This design was run with modified .lib files in place of the original ASAP7 PDK's. Gate delays, capacitances and power were changed (see the excerpt below), so these are not the results of the original ASAP7. The PDK's .lef, .gds and wire RC files are unchanged.

### src/rtl/serial_link_pkg.sv
// serial_link_pkg
//   Definitions shared by the serial link blocks:
//     rx_state_t    - receiver FSM states
//     START_BIT     - line level of the start bit
//     STOP_BIT      - line level of the stop bit
//     sample_cnt_w  - width of a counter that spans one bit period
package serial_link_pkg;

  typedef enum logic [2:0] {
    IDLE   = 3'd0,
    START  = 3'd1,
    DATA   = 3'd2,
    PARITY = 3'd3,
    STOP   = 3'd4
  } rx_state_t;

  localparam logic START_BIT = 1'b0;
  localparam logic STOP_BIT  = 1'b1;

  // Width of the sample counter for a given bit period. This is never less
  // than one bit, so a degenerate period still yields a legal vector.
  function automatic int sample_cnt_w(input int clks_per_bit);
    return (clks_per_bit > 1) ? $clog2(clks_per_bit) : 1;
  endfunction

endpackage

### src/rtl/serial_frame_receiver_bit_sync_2ff.sv
// bit_sync_2ff
//   Two-flop synchronizer for a single asynchronous bit.
//   Parameters: RST_VAL - value both flops take during reset.
//   Ports:
//     clk   - destination clock
//     rst_n - asynchronous reset, active low
//     d     - asynchronous input
//     q     - synchronized output, two clk cycles behind d
module bit_sync_2ff #(
  parameter logic RST_VAL = 1'b1
) (
  input  logic clk,
  input  logic rst_n,
  input  logic d,
  output logic q
);

  logic meta;

  always_ff @(posedge clk or negedge rst_n) begin
    if (!rst_n) begin
      meta <= RST_VAL;
      q    <= RST_VAL;
    end else begin
      meta <= d;
      q    <= meta;
    end
  end

endmodule

### src/rtl/serial_frame_receiver.sv
// serial_frame_receiver
//   Receives frames of the form start(0), DATA_W data bits MSB first,
//   [parity], stop(1). It then presents each word through a single holding
//   register with a valid/ready handshake.
//   Build option: define SERIAL_FRAME_PARITY_EN to add an even-parity bit
//   between the data bits and the stop bit, together with the parity_err port.
//   Parameters: DATA_W (bits per word), CLKS_PER_BIT (clk cycles per bit, >= 2)
//   Ports:
//     clk, rst_n   - clock and asynchronous active-low reset
//     serial_in    - serial line, idles high
//     data_out     - received word, stable while data_valid is high
//     data_valid   - holding register contains an unconsumed word
//     data_ready   - consumer takes the word when data_valid & data_ready
//     busy         - FSM is not in IDLE
//     frame_err    - one-cycle pulse, stop bit sampled as 0 (word dropped)
//     overrun_err  - one-cycle pulse, completed word dropped because the
//                    holding register was full
//     parity_err   - (parity builds only) one-cycle pulse on parity mismatch
module serial_frame_receiver
  import serial_link_pkg::*;
#(
  parameter int DATA_W       = 8,
  parameter int CLKS_PER_BIT = 4
) (
  input  logic              clk,
  input  logic              rst_n,
  input  logic              serial_in,
  output logic [DATA_W-1:0] data_out,
  output logic              data_valid,
  input  logic              data_ready,
  output logic              busy,
  output logic              frame_err,
  output logic              overrun_err
`ifdef SERIAL_FRAME_PARITY_EN
  ,
  output logic              parity_err
`endif
);

  localparam int CNT_W = sample_cnt_w(CLKS_PER_BIT);
  localparam int BIT_W = $clog2(DATA_W + 1);
  localparam logic [CNT_W-1:0] CNT_LAST = CNT_W'(CLKS_PER_BIT - 1);
  localparam logic [CNT_W-1:0] CNT_HALF = CNT_W'(CLKS_PER_BIT / 2 - 1);
  localparam logic [BIT_W-1:0] BIT_LAST = BIT_W'(DATA_W - 1);

  // The sample counter stops at the end of a bit period instead of wrapping.
  function automatic logic [CNT_W-1:0] sat_inc(input logic [CNT_W-1:0] v);
    return (v == CNT_LAST) ? v : v + 1'b1;
  endfunction

  rx_state_t         state;
  logic              line;
  logic              line_q;
  logic [CNT_W-1:0]  sample_cnt;
  logic [BIT_W-1:0]  bit_cnt;
  logic [DATA_W-1:0] shift_reg;
  logic              bit_sample;
  logic              stop_sample;
  logic              commit;
`ifdef SERIAL_FRAME_PARITY_EN
  logic              parity_bit;
`endif

  // ---- stage: line synchronization ----
  bit_sync_2ff #(
    .RST_VAL (1'b1)
  ) u_sync (
    .clk   (clk),
    .rst_n (rst_n),
    .d     (serial_in),
    .q     (line)
  );

  assign bit_sample  = (sample_cnt == CNT_LAST);
  assign stop_sample = (state == STOP) && bit_sample;
  assign commit      = stop_sample && (line == STOP_BIT);
  assign busy        = (state != IDLE);

  // ---- stage: frame FSM ----
  always_ff @(posedge clk or negedge rst_n) begin
    if (!rst_n) begin
      state      <= IDLE;
      line_q     <= 1'b1;
      sample_cnt <= '0;
      bit_cnt    <= '0;
      shift_reg  <= '0;
`ifdef SERIAL_FRAME_PARITY_EN
      parity_bit <= 1'b0;
`endif
    end else begin
      line_q <= line;
      case (state)
        IDLE: begin
          if (line_q == STOP_BIT && line == START_BIT) begin
            state      <= START;
            sample_cnt <= '0;
          end
        end
        START: begin
          // Check the start bit at its centre. A line that is already high
          // again was a glitch, so drop back silently.
          if (sample_cnt == CNT_HALF) begin
            sample_cnt <= '0;
            bit_cnt    <= '0;
            state      <= (line == START_BIT) ? DATA : IDLE;
          end else begin
            sample_cnt <= sat_inc(sample_cnt);
          end
        end
        DATA: begin
          if (bit_sample) begin
            sample_cnt <= '0;
            shift_reg  <= {shift_reg[DATA_W-2:0], line};
            if (bit_cnt == BIT_LAST) begin
              bit_cnt <= '0;
`ifdef SERIAL_FRAME_PARITY_EN
              state   <= PARITY;
`else
              state   <= STOP;
`endif
            end else begin
              bit_cnt <= bit_cnt + 1'b1;
            end
          end else begin
            sample_cnt <= sat_inc(sample_cnt);
          end
        end
`ifdef SERIAL_FRAME_PARITY_EN
        PARITY: begin
          if (bit_sample) begin
            sample_cnt <= '0;
            parity_bit <= line;
            state      <= STOP;
          end else begin
            sample_cnt <= sat_inc(sample_cnt);
          end
        end
`endif
        STOP: begin
          if (bit_sample) begin
            sample_cnt <= '0;
            state      <= IDLE;
          end else begin
            sample_cnt <= sat_inc(sample_cnt);
          end
        end
        default: begin
          state      <= IDLE;
          sample_cnt <= '0;
        end
      endcase
    end
  end

  // ---- stage: holding register and status pulses ----
  always_ff @(posedge clk or negedge rst_n) begin
    if (!rst_n) begin
      data_out    <= '0;
      data_valid  <= 1'b0;
      frame_err   <= 1'b0;
      overrun_err <= 1'b0;
`ifdef SERIAL_FRAME_PARITY_EN
      parity_err  <= 1'b0;
`endif
    end else begin
      frame_err   <= stop_sample && (line != STOP_BIT);
      overrun_err <= commit && data_valid && !data_ready;
`ifdef SERIAL_FRAME_PARITY_EN
      parity_err  <= stop_sample && (^{shift_reg, parity_bit});
`endif
      // A commit that coincides with a handshake replaces the consumed word
      // and keeps data_valid high.
      if (commit && (!data_valid || data_ready)) begin
        data_out   <= shift_reg;
        data_valid <= 1'b1;
      end else if (data_valid && data_ready) begin
        data_valid <= 1'b0;
      end
    end
  end

endmodule

### config.mk
export PLATFORM = asap7
export DESIGN_NAME = serial_frame_receiver
export DESIGN_NICKNAME = d
export VERILOG_FILES = /design/src/rtl/serial_link_pkg.sv /design/src/rtl/serial_frame_receiver_bit_sync_2ff.sv /design/src/rtl/serial_frame_receiver.sv
export SDC_FILE = /design/constraint.sdc
export NUM_CORES = 1
export LEC_CHECK = 0
export BUFFER_PORTS_ARGS = -buffer_cell BUFx4_ASAP7_75t_R
export CAP_MARGIN = 15
export CORE_ASPECT_RATIO = 1.25
export CORE_UTILIZATION = 63
export CORNER = TC
export CTS_CLUSTER_SIZE = 40
export DETAILED_ROUTE_END_ITERATION = 12
export GPL_TIMING_DRIVEN = 0
export PLACE_DENSITY = 0.95
export SLEW_MARGIN = 0
export SYNTH_ARGS = -nofsm -noshare
export SYNTH_HDL_FRONTEND = slang
export SYNTH_SLANG_ARGS = --single-unit
export TC_NLDM_LIB_FILES = /design/modified/asap7sc7p5t_AO_RVT_TT_nldm_211120.lib /design/modified/asap7sc7p5t_INVBUF_RVT_TT_nldm_220122.lib /design/modified/asap7sc7p5t_OA_RVT_TT_nldm_211120.lib /design/modified/asap7sc7p5t_SIMPLE_RVT_TT_nldm_211120.lib /design/modified/asap7sc7p5t_SEQ_RVT_TT_nldm_220123.lib
### constraint.sdc
# times in ps, capacitances in fF
create_clock -name clk -period 770 [get_ports clk]
set_clock_uncertainty 15 [all_clocks]
set_input_delay 154 -clock clk [delete_from_list [all_inputs] [get_ports clk]]
set_output_delay 154 -clock clk [all_outputs]
set_load 2 [all_outputs]
### asap7_excerpts/config.mk
# Some lines of asap7/config.mk
# A value set with ?= is a default, which the design's own settings replace.
export DONT_USE_CELLS          = *x1p*_ASAP7* *xp*_ASAP7*
export DONT_USE_CELLS          += SDF* ICG*
export MIN_ROUTING_LAYER       ?= M2
export MIN_CLK_ROUTING_LAYER   ?= M4
export MAX_ROUTING_LAYER       ?= M7
### asap7_excerpts/tech.lef
# Some lines of asap7/lef/asap7_tech_1x_201209.lef
LAYER M1
  TYPE ROUTING ;
  DIRECTION VERTICAL ;
  PITCH 0.036 ;
  WIDTH 0.018 ;
END M1
LAYER M2
  TYPE ROUTING ;
  DIRECTION HORIZONTAL ;
  WIDTH 0.018 ;
  PITCH 0.045 0.036 ;
END M2
LAYER M3
  TYPE ROUTING ;
  DIRECTION VERTICAL ;
  PITCH 0.036 ;
  WIDTH 0.018 ;
END M3
LAYER M4
  TYPE ROUTING ;
  DIRECTION HORIZONTAL ;
  PITCH 0.048 ;
  WIDTH 0.024 ;
END M4
LAYER M5
  TYPE ROUTING ;
  DIRECTION VERTICAL ;
  PITCH 0.048 ;
  WIDTH 0.024 ;
END M5
LAYER M6
  TYPE ROUTING ;
  DIRECTION HORIZONTAL ;
  PITCH 0.064 ;
  WIDTH 0.032 ;
END M6
LAYER M7
  TYPE ROUTING ;
  DIRECTION VERTICAL ;
  PITCH 0.064 ;
  WIDTH 0.032 ;
  TYPE ROUTING ;
  DIRECTION VERTICAL ;
END M7
# Some lines of asap7/lef/asap7sc7p5t_28_R_1x_220121a.lef
SITE asap7sc7p5t
  CLASS CORE ;
  SIZE 0.054 BY 0.270 ;
END asap7sc7p5t
### asap7_excerpts/setRC.tcl
# Some lines of asap7/setRC.tcl
# Resistance in kohm and capacitance in fF, per um of wire. Final timing uses extracted values instead.
set_layer_rc -layer M2 -resistance 4.62311E-02 -capacitance 1.84542E-01
set_layer_rc -layer M3 -resistance 3.63251E-02 -capacitance 1.53955E-01
set_layer_rc -layer M4 -resistance 2.03083E-02 -capacitance 1.89434E-01
set_layer_rc -layer M5 -resistance 1.93005E-02 -capacitance 1.71593E-01
set_layer_rc -layer M6 -resistance 1.18619E-02 -capacitance 1.76146E-01
set_layer_rc -layer M7 -resistance 1.25311E-02 -capacitance 1.47030E-01
set_wire_rc -signal -resistance 3.23151E-02 -capacitance 1.73323E-01
set_wire_rc -clock -resistance 5.13971E-02 -capacitance 1.44549E-01
### asap7_excerpts/modified/cells.lib
/* modified .lib (not the original values) */
/* Excerpt of the modified library that the flow read. Cells: for some kinds of gate, the type with
   the most instances after synthesis of run 1. Some cells of the worst setup path after layout of
   run 1 are included. Delay tables are given for some arcs of that path, cut to the rows and
   columns near its slews and loads. The other tables are samples, cut to their first index points.
   All files have the units and conditions of the first. Everything else is left out. */
/* /design/modified/asap7sc7p5t_AO_RVT_TT_nldm_211120.lib (modified) */
library (asap7sc7p5t_AO_RVT_TT_nldm_211120) {
  delay_model : table_lookup;
  capacitive_load_unit (1,ff);
  leakage_power_unit : "1pW";
  time_unit : "1ps";
  voltage_unit : "1V";
  input_threshold_pct_fall : 50;
  input_threshold_pct_rise : 50;
  nom_voltage : 0.7;
  output_threshold_pct_fall : 50;
  output_threshold_pct_rise : 50;
  slew_lower_threshold_pct_fall : 10;
  slew_lower_threshold_pct_rise : 10;
  slew_upper_threshold_pct_fall : 90;
  slew_upper_threshold_pct_rise : 90;
  lu_table_template (delay_template_7x7_x1) {
    variable_1 : input_net_transition;
    variable_2 : total_output_net_capacitance;
  }
  power_lut_template (power_template_7x7_x1) {
    variable_1 : input_transition_time;
    variable_2 : total_output_net_capacitance;
  }
  cell (AOI21x1_ASAP7_75t_R) {
    area : 0.11664;
    leakage_power () {
      value : 215.83;
    }
    pin (Y) {
      direction : output;
      function : "(!A1 * !B) + (!A2 * !B)";
      timing () {
        related_pin : "A1";
        timing_sense : negative_unate;
        timing_type : combinational;
        cell_rise (delay_template_7x7_x1) {
          index_1 ("5, 10");
          index_2 ("0.36, 0.72");
          values ( \
            "14.6387, 17.3763", \
            "16.8732, 19.5848" \
          );
        }
      }
      internal_power () {
        related_pin : "B";
        when : "(!A1 * !A2)";
        rise_power (power_template_7x7_x1) {
          index_1 ("5, 10, 20");
          index_2 ("0.36, 0.72");
          values ( \
            "0.225755, 0.229268", \
            "0.220642, 0.225011", \
            "0.220409, 0.220354" \
          );
        }
      }
    }
    pin (A1) {
      direction : input;
      capacitance : 1.35727;
      rise_capacitance : 1.34057;
      fall_capacitance : 1.35727;
    }
    pin (A2) {
      direction : input;
      capacitance : 1.17521;
      rise_capacitance : 1.17521;
      fall_capacitance : 1.17421;
    }
    pin (B) {
      direction : input;
      capacitance : 1.38393;
      rise_capacitance : 1.38393;
      fall_capacitance : 1.38153;
    }
  }
}
/* /design/modified/asap7sc7p5t_INVBUF_RVT_TT_nldm_220122.lib (modified) */
library (asap7sc7p5t_INVBUF_RVT_TT_nldm_211120) {
  lu_table_template (delay_template_7x7_x1) {
    variable_1 : input_net_transition;
    variable_2 : total_output_net_capacitance;
  }
  cell (BUFx4_ASAP7_75t_R) {
    area : 0.10206;
    pin (Y) {
      direction : output;
      function : "A";
      timing () {
        related_pin : "A";
        timing_sense : positive_unate;
        timing_type : combinational;
        cell_fall (delay_template_7x7_x1) {
          index_1 ("10, 20, 40");
          index_2 ("2.88, 5.76");
          values ( \
            "26.7783, 30.2585", \
            "30.2136, 33.7058", \
            "37.3551, 40.843" \
          );
        }
      }
    }
    pin (A) {
      direction : input;
      capacitance : 0.657276;
      rise_capacitance : 0.657276;
      fall_capacitance : 0.657085;
    }
  }
  cell (BUFx6f_ASAP7_75t_R) {
    area : 0.1458;
    leakage_power () {
      value : 793.988;
    }
    pin (Y) {
      direction : output;
      function : "A";
    }
    pin (A) {
      direction : input;
      capacitance : 1.4675;
      rise_capacitance : 1.46606;
      fall_capacitance : 1.4675;
    }
  }
  cell (INVx1_ASAP7_75t_R) {
    area : 0.04374;
    leakage_power () {
      value : 54.7399;
    }
    pin (Y) {
      direction : output;
      function : "!A";
      timing () {
        related_pin : "A";
        timing_sense : negative_unate;
        timing_type : combinational;
        cell_fall (delay_template_7x7_x1) {
          index_1 ("20, 40, 80");
          index_2 ("0.72, 1.44");
          values ( \
            "11.521, 15.2467", \
            "15.1267, 20.3178", \
            "19.7875, 27.0384" \
          );
        }
      }
    }
    pin (A) {
      direction : input;
      capacitance : 0.737714;
      rise_capacitance : 0.737714;
      fall_capacitance : 0.73738;
    }
  }
}
/* /design/modified/asap7sc7p5t_OA_RVT_TT_nldm_211120.lib (modified) */
library (asap7sc7p5t_OA_RVT_TT_nldm_211120) {
  lu_table_template (delay_template_7x7_x1) {
    variable_1 : input_net_transition;
    variable_2 : total_output_net_capacitance;
  }
  cell (OA21x2_ASAP7_75t_R) {
    area : 0.10206;
    leakage_power () {
      value : 296.963;
    }
    pin (Y) {
      direction : output;
      function : "(A1 * B) + (A2 * B)";
      timing () {
        related_pin : "A1";
        timing_sense : positive_unate;
        timing_type : combinational;
        cell_rise (delay_template_7x7_x1) {
          index_1 ("5, 10");
          index_2 ("1.44, 2.88");
          values ( \
            "21.2452, 24.9598", \
            "22.7771, 26.4892" \
          );
        }
      }
    }
    pin (A1) {
      direction : input;
      capacitance : 0.549137;
      rise_capacitance : 0.541674;
      fall_capacitance : 0.549137;
    }
    pin (A2) {
      direction : input;
      capacitance : 0.579042;
      rise_capacitance : 0.578085;
      fall_capacitance : 0.579042;
    }
    pin (B) {
      direction : input;
      capacitance : 0.566927;
      rise_capacitance : 0.566927;
      fall_capacitance : 0.55946;
    }
  }
}
/* /design/modified/asap7sc7p5t_SIMPLE_RVT_TT_nldm_211120.lib (modified) */
library (asap7sc7p5t_SIMPLE_RVT_TT_nldm_211120) {
  lu_table_template (delay_template_7x7_x1) {
    variable_1 : input_net_transition;
    variable_2 : total_output_net_capacitance;
  }
  power_lut_template (power_template_7x7_x1) {
    variable_1 : input_transition_time;
    variable_2 : total_output_net_capacitance;
  }
  cell (AND2x2_ASAP7_75t_R) {
    area : 0.08748;
    leakage_power () {
      value : 296.576;
    }
    pin (Y) {
      direction : output;
      function : "(A * B)";
    }
    pin (A) {
      direction : input;
      capacitance : 0.618657;
      rise_capacitance : 0.618657;
      fall_capacitance : 0.601732;
    }
    pin (B) {
      direction : input;
      capacitance : 0.673692;
      rise_capacitance : 0.673312;
      fall_capacitance : 0.673692;
    }
  }
  cell (AND3x2_ASAP7_75t_R) {
    area : 0.10206;
    pin (Y) {
      direction : output;
      function : "(A * B * C)";
      timing () {
        related_pin : "B";
        timing_sense : positive_unate;
        timing_type : combinational;
        cell_rise (delay_template_7x7_x1) {
          index_1 ("20, 40");
          index_2 ("2.88, 5.76, 11.52");
          values ( \
            "58.0177, 69.4528, 89.5564", \
            "65.2284, 76.669, 96.7001" \
          );
        }
      }
    }
    pin (A) {
      direction : input;
      capacitance : 0.755786;
      rise_capacitance : 0.754132;
      fall_capacitance : 0.755786;
    }
    pin (B) {
      direction : input;
      capacitance : 0.70503;
      rise_capacitance : 0.70503;
      fall_capacitance : 0.690392;
    }
    pin (C) {
      direction : input;
      capacitance : 0.747666;
      rise_capacitance : 0.747666;
      fall_capacitance : 0.731988;
    }
  }
  cell (NAND2x1_ASAP7_75t_R) {
    area : 0.08748;
    leakage_power () {
      value : 94.8849;
    }
    pin (Y) {
      direction : output;
      function : "(!A) + (!B)";
      timing () {
        related_pin : "A";
        timing_sense : negative_unate;
        timing_type : combinational;
        cell_rise (delay_template_7x7_x1) {
          index_1 ("5, 10, 20");
          index_2 ("0.72, 1.44, 2.88");
          values ( \
            "12.4525, 16.0096, 22.9474", \
            "14.511, 18.1848, 25.0994", \
            "18.9008, 22.5054, 29.5057" \
          );
        }
      }
      internal_power () {
        related_pin : "B";
        rise_power (power_template_7x7_x1) {
          index_1 ("5, 10, 20");
          index_2 ("0.72, 1.44");
          values ( \
            "0.172567, 0.179431", \
            "0.165778, 0.171156", \
            "0.159062, 0.163154" \
          );
        }
      }
    }
    pin (A) {
      direction : input;
      capacitance : 1.22783;
      rise_capacitance : 1.22783;
      fall_capacitance : 1.18292;
    }
    pin (B) {
      direction : input;
      capacitance : 1.22801;
      rise_capacitance : 1.22617;
      fall_capacitance : 1.22801;
    }
  }
  cell (NOR2x1_ASAP7_75t_R) {
    area : 0.08748;
    leakage_power () {
      value : 92.731;
    }
    pin (Y) {
      direction : output;
      function : "(!A * !B)";
      timing () {
        related_pin : "A";
        timing_sense : negative_unate;
        timing_type : combinational;
        cell_rise (delay_template_7x7_x1) {
          index_1 ("5, 10");
          index_2 ("0.72, 1.44, 2.88");
          values ( \
            "15.3836, 20.0341, 29.1955", \
            "17.8759, 22.563, 31.7721" \
          );
        }
      }
    }
    pin (A) {
      direction : input;
      capacitance : 1.05143;
      rise_capacitance : 1.01193;
      fall_capacitance : 1.05143;
    }
    pin (B) {
      direction : input;
      capacitance : 1.06804;
      rise_capacitance : 1.06804;
      fall_capacitance : 1.06545;
    }
  }
  cell (OR3x1_ASAP7_75t_R) {
    area : 0.08748;
    leakage_power () {
      value : 122.495;
    }
    pin (Y) {
      direction : output;
      function : "(A) + (B) + (C)";
      timing () {
        related_pin : "A";
        timing_sense : positive_unate;
        timing_type : combinational;
        cell_rise (delay_template_7x7_x1) {
          index_1 ("5, 10");
          index_2 ("0.72, 1.44");
          values ( \
            "12.7725, 15.7104", \
            "14.3812, 17.3135" \
          );
        }
      }
    }
    pin (A) {
      direction : input;
      capacitance : 0.573764;
      rise_capacitance : 0.573764;
      fall_capacitance : 0.57173;
    }
    pin (B) {
      direction : input;
      capacitance : 0.53647;
      rise_capacitance : 0.525491;
      fall_capacitance : 0.53647;
    }
    pin (C) {
      direction : input;
      capacitance : 0.536748;
      rise_capacitance : 0.524744;
      fall_capacitance : 0.536748;
    }
  }
  cell (TIEHIx1_ASAP7_75t_R) {
    area : 0.04374;
    leakage_power () {
      value : 1.39416;
    }
    pin (H) {
      direction : output;
      function : "1";
    }
  }
  cell (XOR2x2_ASAP7_75t_R) {
    area : 0.16038;
    leakage_power () {
      value : 382.872;
    }
    pin (Y) {
      direction : output;
      function : "(A * !B) + (!A * B)";
      timing () {
        related_pin : "A";
        timing_sense : positive_unate;
        timing_type : combinational;
        when : "!B";
        cell_rise (delay_template_7x7_x1) {
          index_1 ("5, 10");
          index_2 ("1.44, 2.88");
          values ( \
            "31.5803, 36.9362", \
            "33.2341, 38.5863" \
          );
        }
      }
    }
    pin (A) {
      direction : input;
      capacitance : 1.27076;
      rise_capacitance : 1.15802;
      fall_capacitance : 1.27076;
    }
    pin (B) {
      direction : input;
      capacitance : 1.3414;
      rise_capacitance : 1.3414;
      fall_capacitance : 1.33079;
    }
  }
}
/* /design/modified/asap7sc7p5t_SEQ_RVT_TT_nldm_220123.lib (modified) */
library (asap7sc7p5t_SEQ_RVT_TT_nldm_220123) {
  lu_table_template (delay_template_7x7) {
    variable_1 : input_net_transition;
    variable_2 : total_output_net_capacitance;
  }
  power_lut_template (passive_power_template_7x1) {
    variable_1 : input_transition_time;
  }
  cell (DFFASRHQNx1_ASAP7_75t_R) {
    area : 0.37908;
    leakage_power () {
      value : 340.495;
    }
    pin (QN) {
      direction : output;
      function : "IQN";
      timing () {
        related_pin : "CLK";
        timing_sense : non_unate;
        timing_type : rising_edge;
        cell_rise (delay_template_7x7) {
          index_1 ("20, 40");
          index_2 ("0.72, 1.44, 2.88");
          values ( \
            "60.3117, 65.8781, 75.0005", \
            "66.2814, 71.8307, 80.9648" \
          );
        }
      }
    }
    pin (CLK) {
      direction : input;
      capacitance : 0.638801;
      rise_capacitance : 0.638801;
      fall_capacitance : 0.636312;
      internal_power () {
        when : "(!D * !RESETN * !SETN * !QN)";
        rise_power (passive_power_template_7x1) {
          index_1 ("5, 10, 20");
          values ( \
            "0.269684, 0.266749, 0.26182" \
          );
        }
      }
    }
    pin (D) {
      direction : input;
      capacitance : 0.775117;
      rise_capacitance : 0.775117;
      fall_capacitance : 0.771082;
    }
    pin (RESETN) {
      direction : input;
      capacitance : 1.02091;
      rise_capacitance : 1.02091;
      fall_capacitance : 1.01751;
    }
    pin (SETN) {
      direction : input;
      capacitance : 1.48964;
      rise_capacitance : 1.48659;
      fall_capacitance : 1.48964;
    }
    ff (IQN,IQNN) {
      clear : "!SETN";
      clocked_on : "CLK";
      next_state : "!D";
      preset : "!RESETN";
    }
  }
}
The following results are with the modified .lib, not the original.
# Cells and area after synthesis of run 1, for the excerpt's cell types
[synth_cells_by_type]
columns = ["lib_cell", "count", "total_area_um2"]
rows = [
  ["DFFASRHQNx1", 31, 11.751],
  ["INVx1", 20, 0.875],
  ["NAND2x1", 15, 1.312],
  ["AND2x2", 13, 1.137],
  ["AOI21x1", 11, 1.283],
  ["OA21x2", 11, 1.123],
  ["OR3x1", 6, 0.525],
  ["NOR2x1", 5, 0.437],
  ["XOR2x2", 3, 0.481],
  ["BUFx6f", 3, 0.437],
  ["AND3x2", 1, 0.102],
  ["TIEHIx1", 1, 0.044],
  ["other types (18)", 26, 3.222],
  ["total", 146, 22.730],
]

# Slew, load and delay along the final worst setup path of run 1
# Extracted parasitics: loads include the wires, and delays are computed at the effective capacitance, not at the whole load.
[layout_launch]
kind = "register -> output"
launch_clock_arrival_ps = 51.2
[layout_path_arcs]
columns = ["lib_cell", "pins", "edges", "input_wire_delay_ps", "input_slew_ps", "load_fF", "cell_delay_ps"]
rows = [
  ["DFFASRHQNx1", "CLK -> QN", "rise -> rise", 0.0, 32.2, 2.21, 74.3],
  ["BUFx6f", "A -> Y", "rise -> rise", 0.2, 36.1, 11.08, 27.9],
  ["AND3x2", "B -> Y", "rise -> rise", 0.9, 22.1, 3.17, 59.8],
  ["INVx1", "A -> Y", "rise -> fall", 0.2, 36.8, 0.87, 15.6],
  ["BUFx4", "A -> Y", "fall -> fall", 0.1, 16.7, 2.14, 28.1],
]
[layout_path_end]
arrival_time_ps = 258.5
required_time_ps = 601.0
setup_slack_ps = 342.5

The following results are with the modified .lib, not the original.
==> results of run 1 <==
## kinds of logic (layout without fill, tap and decap cells)
| logic type | after synthesis | in the layout | synth area share |
|---|---|---|---|
| compound gates | 33 | 33 | 0.1725 |
| other cells | 1 | 31 | 0.001924 |
| xor+xnor | 3 | 3 | 0.02117 |
| simple gates | 51 | 51 | 0.2149 |
| buf+inv | 27 | 49 | 0.07248 |
| flops | 31 | 31 | 0.5170 |
## critical path: stages (launching register included)
cell         delay, ps
DFFASRHQNx1         74
BUFx6f              28
AND3x2              60
INVx1               16
BUFx4               28
## routing by layer
metal	wire length [um]	vias to the layer above	track usage
M6	0	0	0
M7	0	-	0
M1	-	542	-
M5	12	0	0.02692
M4	31	13	0.02701
M3	200	79	0.1616
M2	104	802	0.1479
## synth_stat cells
cell type	count	share of area
OR4x1	1	0.0045
INVx2	1	0.0026
TIEHIx1	1	0.0019
OA211x2	3	0.015
OAI22x1	3	0.019
AND5x2	1	0.013
AND2x4	1	0.0064
AOI21x1	11	0.056
NOR2x2	1	0.0064
AND3x2	1	0.0045
BUFx2	1	0.0032
BUFx6f	3	0.019
BUFx3	1	0.0038
NAND2x2	1	0.0064
OAI21x1	2	0.010
AO32x1	1	0.0051
DFFASRHQNx1	31	0.52
OA221x2	1	0.010
OR3x1	6	0.023
AND2x2	13	0.050
NOR2x1	5	0.019
OA22x2	1	0.0064
AND3x1	3	0.012
AND4x1	1	0.0045
BUFx4f	1	0.0051
OR2x2	2	0.0077
INVx1	20	0.038
XOR2x2	3	0.021
NAND2x1	15	0.058
OA21x2	11	0.049
## stage by stage
step                      total power, mW  setup slack (ps)  std cells  hold WS (ps)
after floorplan                    0.1324             407.9        176         37.99
final                              0.1735             342.5        246         38.60
after detailed placement           0.1428             375.6        239         40.49
after global routing               0.1786             335.7        246         39.97
after CTS                          0.1734             341.5        246         38.65
after global placement             0.1402             379.1        239         38.94
## final timing paths
path	startpoint	endpoint	slack, ps	depth (start not counted)
setup / recovery	state[0]	busy	343	4
hold / removal	u_sync.meta	u_sync.q	39	1
setup reg to reg	sample_cnt[0]	data_out[6]	422	5
hold reg to reg	u_sync.meta	u_sync.q	39	1
max in group asynchronous	rst_n	u_sync.q	585	1
min in group asynchronous	rst_n	data_out[0]	90	1
## layout by cell type (no fill, tap or decap), types with 2 or more instances in the layout
cell / instances
OAI22x1: 3
OR2x2: 2
TIEHIx1: 31
OAI21x1: 2
BUFx6f: 3
BUFx4f: 2
AND3x1: 3
DFFASRHQNx1: 31
OR3x1: 6
AND2x2: 13
NAND2x1: 15
OA211x2: 3
BUFx4: 15
AOI21x1: 11
OA21x2: 11
XOR2x2: 3
NOR2x1: 5
INVx1: 20
BUFx2: 6
## where the power goes
group	leakage [nW]	total, mW	switching (mW)	internal, mW
combinational	23.9	0.0794	0.0415	0.0379
clock	1.01	0.0315	0.0198	0.0118
sequential	5.69	0.0626	0.0133	0.0493
## layout make-up
class                      count  area, um^2  share of cell area
tie                           31       1.356             0.04926
clock inverter                 1     0.07290            0.002648
clock buffer                   6      0.4811             0.01748
buffer                         6      0.7144             0.02595
multi-input combinational     87       9.287              0.3374
tap                           48       1.400             0.05085
inverter                      21      0.9331             0.03390
timing repair buffer          15       1.531             0.05561
sequential                    31       11.75              0.4269
==> results.yml, run 1 <==
clock_tree:
  cts-root-buf: "BUFx2"
  clkLatencyLatePin_ps: 52
  cts_buffers: 5
  cts_resized: 0
  post-cts-setup-buffer-count: 0
  cts_tree: "done"
  hold_buffers: 0
  clockBufferDepth: 2
  htreeDepth: 2
  cts_sinks: 31
  path_clk_slew_ps: 32
placed_design:
  port_buffers: 15
  hpwl_um: 265.8
  place_area_um2: 26.97
  routabilityCongestion: 0.4923
cells_and_area:
  antennaDiodeCount: 0
  fillers: 162
  drive_above_1_share: 0.3434
  postLayoutCoreUtil: 0.7946
  area_growth_pct: 21.10
  final_area_um2: 27.53
  finalNetCount: 202
floorplan:
  die_w_um: 7.372
  num_rows: 24
  die-area_um2: 64.25
  ios: 16
  coreArea_um2: 34.64
  start_util: 0.6561
  die_h_um: 8.715
timing:
  setup_tns_ps: 0
  timing.final.crit_share: 0.5552
  tightest_slew_ps: 103.0
  finalHoldViolations: 0
  slew_violations: 0
  rsz0062_at_grt: "false"
  max_slew_margin: 0.6782
  fmax_mhz: 2339
  setup_viol: 0
  period_minus_slack_ps: 427.5
power_and_ir_drop:
  power_density_nw_per_um2: 6304
  power_leakage_nw: 30.65
  ir_worst_vdd_v: 0.002604
hold_path:
  hold_path_class: "reg -> reg"
route:
  viasPerCell: 5.837
  drt_wl_total_um: 348
  drtIter0Drc: 60
  wl_per_cell_um: 1.415
  drtAntennaViolNets: 0
  dr_total_vias: 1436
  dr.pass1.iters: 2
  drc: 0
synthesis:
  ys_types: 30
  syn_area_um2: 22.73
  syn_inst: 146
  ys_seq_elements: 31
  synth_warnings: 1
  ys_seq_area_frac: 0.5170
  syn_avg_cell_area_um2: 0.1557
status:
  run_status: "finished, final reports clean"
worst_setup_path:
  worstSetupPathType: "reg -> out"
  required_ps: 601
  crit_fanout: 10
  endpoint_kind: "output pin"
  start_kind: "flip-flop"
  arrival_ps: 258
flow_run:
  maxCapViolCount: 0
global_routing:
  grt_pass1_vias: 1391
  grt_pass1_wl_um: 609
  overflow: 0
  grt_usage: 0.07490
  grt_max_degree: 32
(Power assumes the default switching activity.)
==> inputs of run 2 (changes only) <==
Settings changed: CORE_UTILIZATION 63 to 53, PLACE_DENSITY 0.95 to 0.88.
Clock period 770 ps to 390 ps, I/O delays scaled along.
The following results are with the modified .lib, not the original.
==> results.yml, run 2 (synthesis results as in run 1) <==
clock_tree:
  cts_tree: "done"
  path_clk_slew_ps: 35
  clockBufferDepth: 2
  hold_buffers: 0
  cts_resized: 0
  htreeDepth: 2
  cts-root-buf: "BUFx2"
  cts_buffers: 5
  post-cts-setup-buffer-count: 0
  cts_sinks: 31
  clkLatencyLatePin_ps: 53
power_and_ir_drop:
  p_int_mw: 0.1958
  swShare: 0.4277
  ir_worst_vdd_v: 0.006483
  power_leakage_nw: 30.65
  p_comb_frac: 0.456
  seq_power_share: 0.361
  power_density_nw_per_um2: 12360
  pwr-share-clk: 0.183
  switchingPower_mw: 0.1463
global_routing:
  grt_usage: 0.06639
  grt_pass1_vias: 1416
  overflow: 0
  grt_max_degree: 32
  grt_pass1_wl_um: 610
timing:
  fmax_mhz: 2832
  timing.final.crit_share: 0.9054
  tightest_slew_ps: 97.64
  setup_viol: 0
  finalHoldViolations: 0
  slew_violations: 0
  setup_tns_ps: 0
  hold_ws_ps: 9.891
  max_slew_margin: 0.6949
  rsz0062_at_grt: "false"
  period_minus_slack_ps: 353.1
floorplan:
  ios: 16
  coreArea_um2: 40.56
  die_w_um: 7.857
  die-area_um2: 73.24
  die_h_um: 9.321
  start_util: 0.5604
  num_rows: 26
cells_and_area:
  drive_above_1_share: 0.3467
  finalNetCount: 202
  antennaDiodeCount: 0
  mostFrequentLayoutCells: "DFFASRHQNx1 (31), TIEHIx1 (31), INVx1 (20), NAND2x1 (15), BUFx4 (15)"
  area_growth_pct: 21.75
route:
  viasPerCell: 5.510
  drc: 0
  drt_wl_total_um: 346
  dr_total_vias: 1383
  dr.pass1.iters: 2
  wl_per_cell_um: 1.378
  drtAntennaViolNets: 0
  drtIter0Drc: 16
flow_run:
  maxCapViolCount: 0
worst_setup_path:
  required_ps: 297
  endpoint_kind: "output pin"
  worstSetupPathType: "reg -> out"
  start_kind: "flip-flop"
  crit_fanout: 10
  r2r_slack_ps: 41
  arrival_ps: 260
status:
  run_status: "finished, final reports clean"
placed_design:
  routabilityCongestion: 0.4869
  port_buffers: 15
  hpwl_um: 273.1
hold_path:
  hold_path_class: "in -> reg"
==> run 2: cell count changes in the layout (fill, tap and decap cells not counted) <==
cell,change
BUFx2,+2
BUFx4f,-1
==> run 2: final timing paths <==
path | startpoint | end | depth (start not counted)
min reg2reg | u_sync.meta | u_sync.q | 1
min in group asynchronous | rst_n | data_out[1] | 1
min | serial_in | u_sync.meta | 1
max reg2reg | sample_cnt[0] | data_out[6] | 5
max | state[0] | busy | 4
max in group asynchronous | rst_n | line_q | 1
==> run 2: layout make-up <==
class	count	area, um^2
tie	31	1.356
fill	198	12.89
clock inverter	1	0.07290
inverter	21	0.9331
clock buffer	7	0.5103
buffer	6	0.7144
sequential	31	11.75
tap	52	1.516
timing repair buffer	15	1.531
multi-input combinational	87	9.287
==> run 2: power groups by stage <==
stage | Sequential [mW] | Clock, mW | Combinational, mW
floorplan | 0.123 | 0 | 0.138
global placement | 0.125 | 0 | 0.152
detailed placement | 0.126 | 0 | 0.155
CTS | 0.123 | 0.0638 | 0.156
global route | 0.125 | 0.0670 | 0.161
finish | 0.123 | 0.0627 | 0.156
==> run 2: per-layer routing <==
metal / GRT usage / up-vias / routed length [um]
M1: - / 543 / -
M2: 0.1232 / 774 / 109
M3: 0.1477 / 54 / 202
M4: 0.02924 / 12 / 26
M5: 0.02191 / 0 / 7
M6: 0 / 0 / 0
M7: 0 / - / 0
==> run 2: critical path: stages (launching register included) <==
cell and delay (ps):
DFFASRHQNx1 76, BUFx6f 29, AND3x2 59, INVx1 14, BUFx4 28
==> run 2: per-stage QoR <==
stage / worst slack, ps / utilization / cells / cell area [um^2] / total power, mW
finish: 36.89 / 0.6822 / 251 / 27.67 / 0.3421
global route: 29.52 / 0.6822 / 251 / 27.67 / 0.3534
CTS: 36.50 / 0.6822 / 251 / 27.67 / 0.3429
detailed placement: 51.55 / 0.6679 / 243 / 27.09 / 0.2813
global placement: 54.40 / 0.6679 / 243 / 27.09 / 0.2770
floorplan: 68.59 / - / 176 / 24.04 / 0.2615
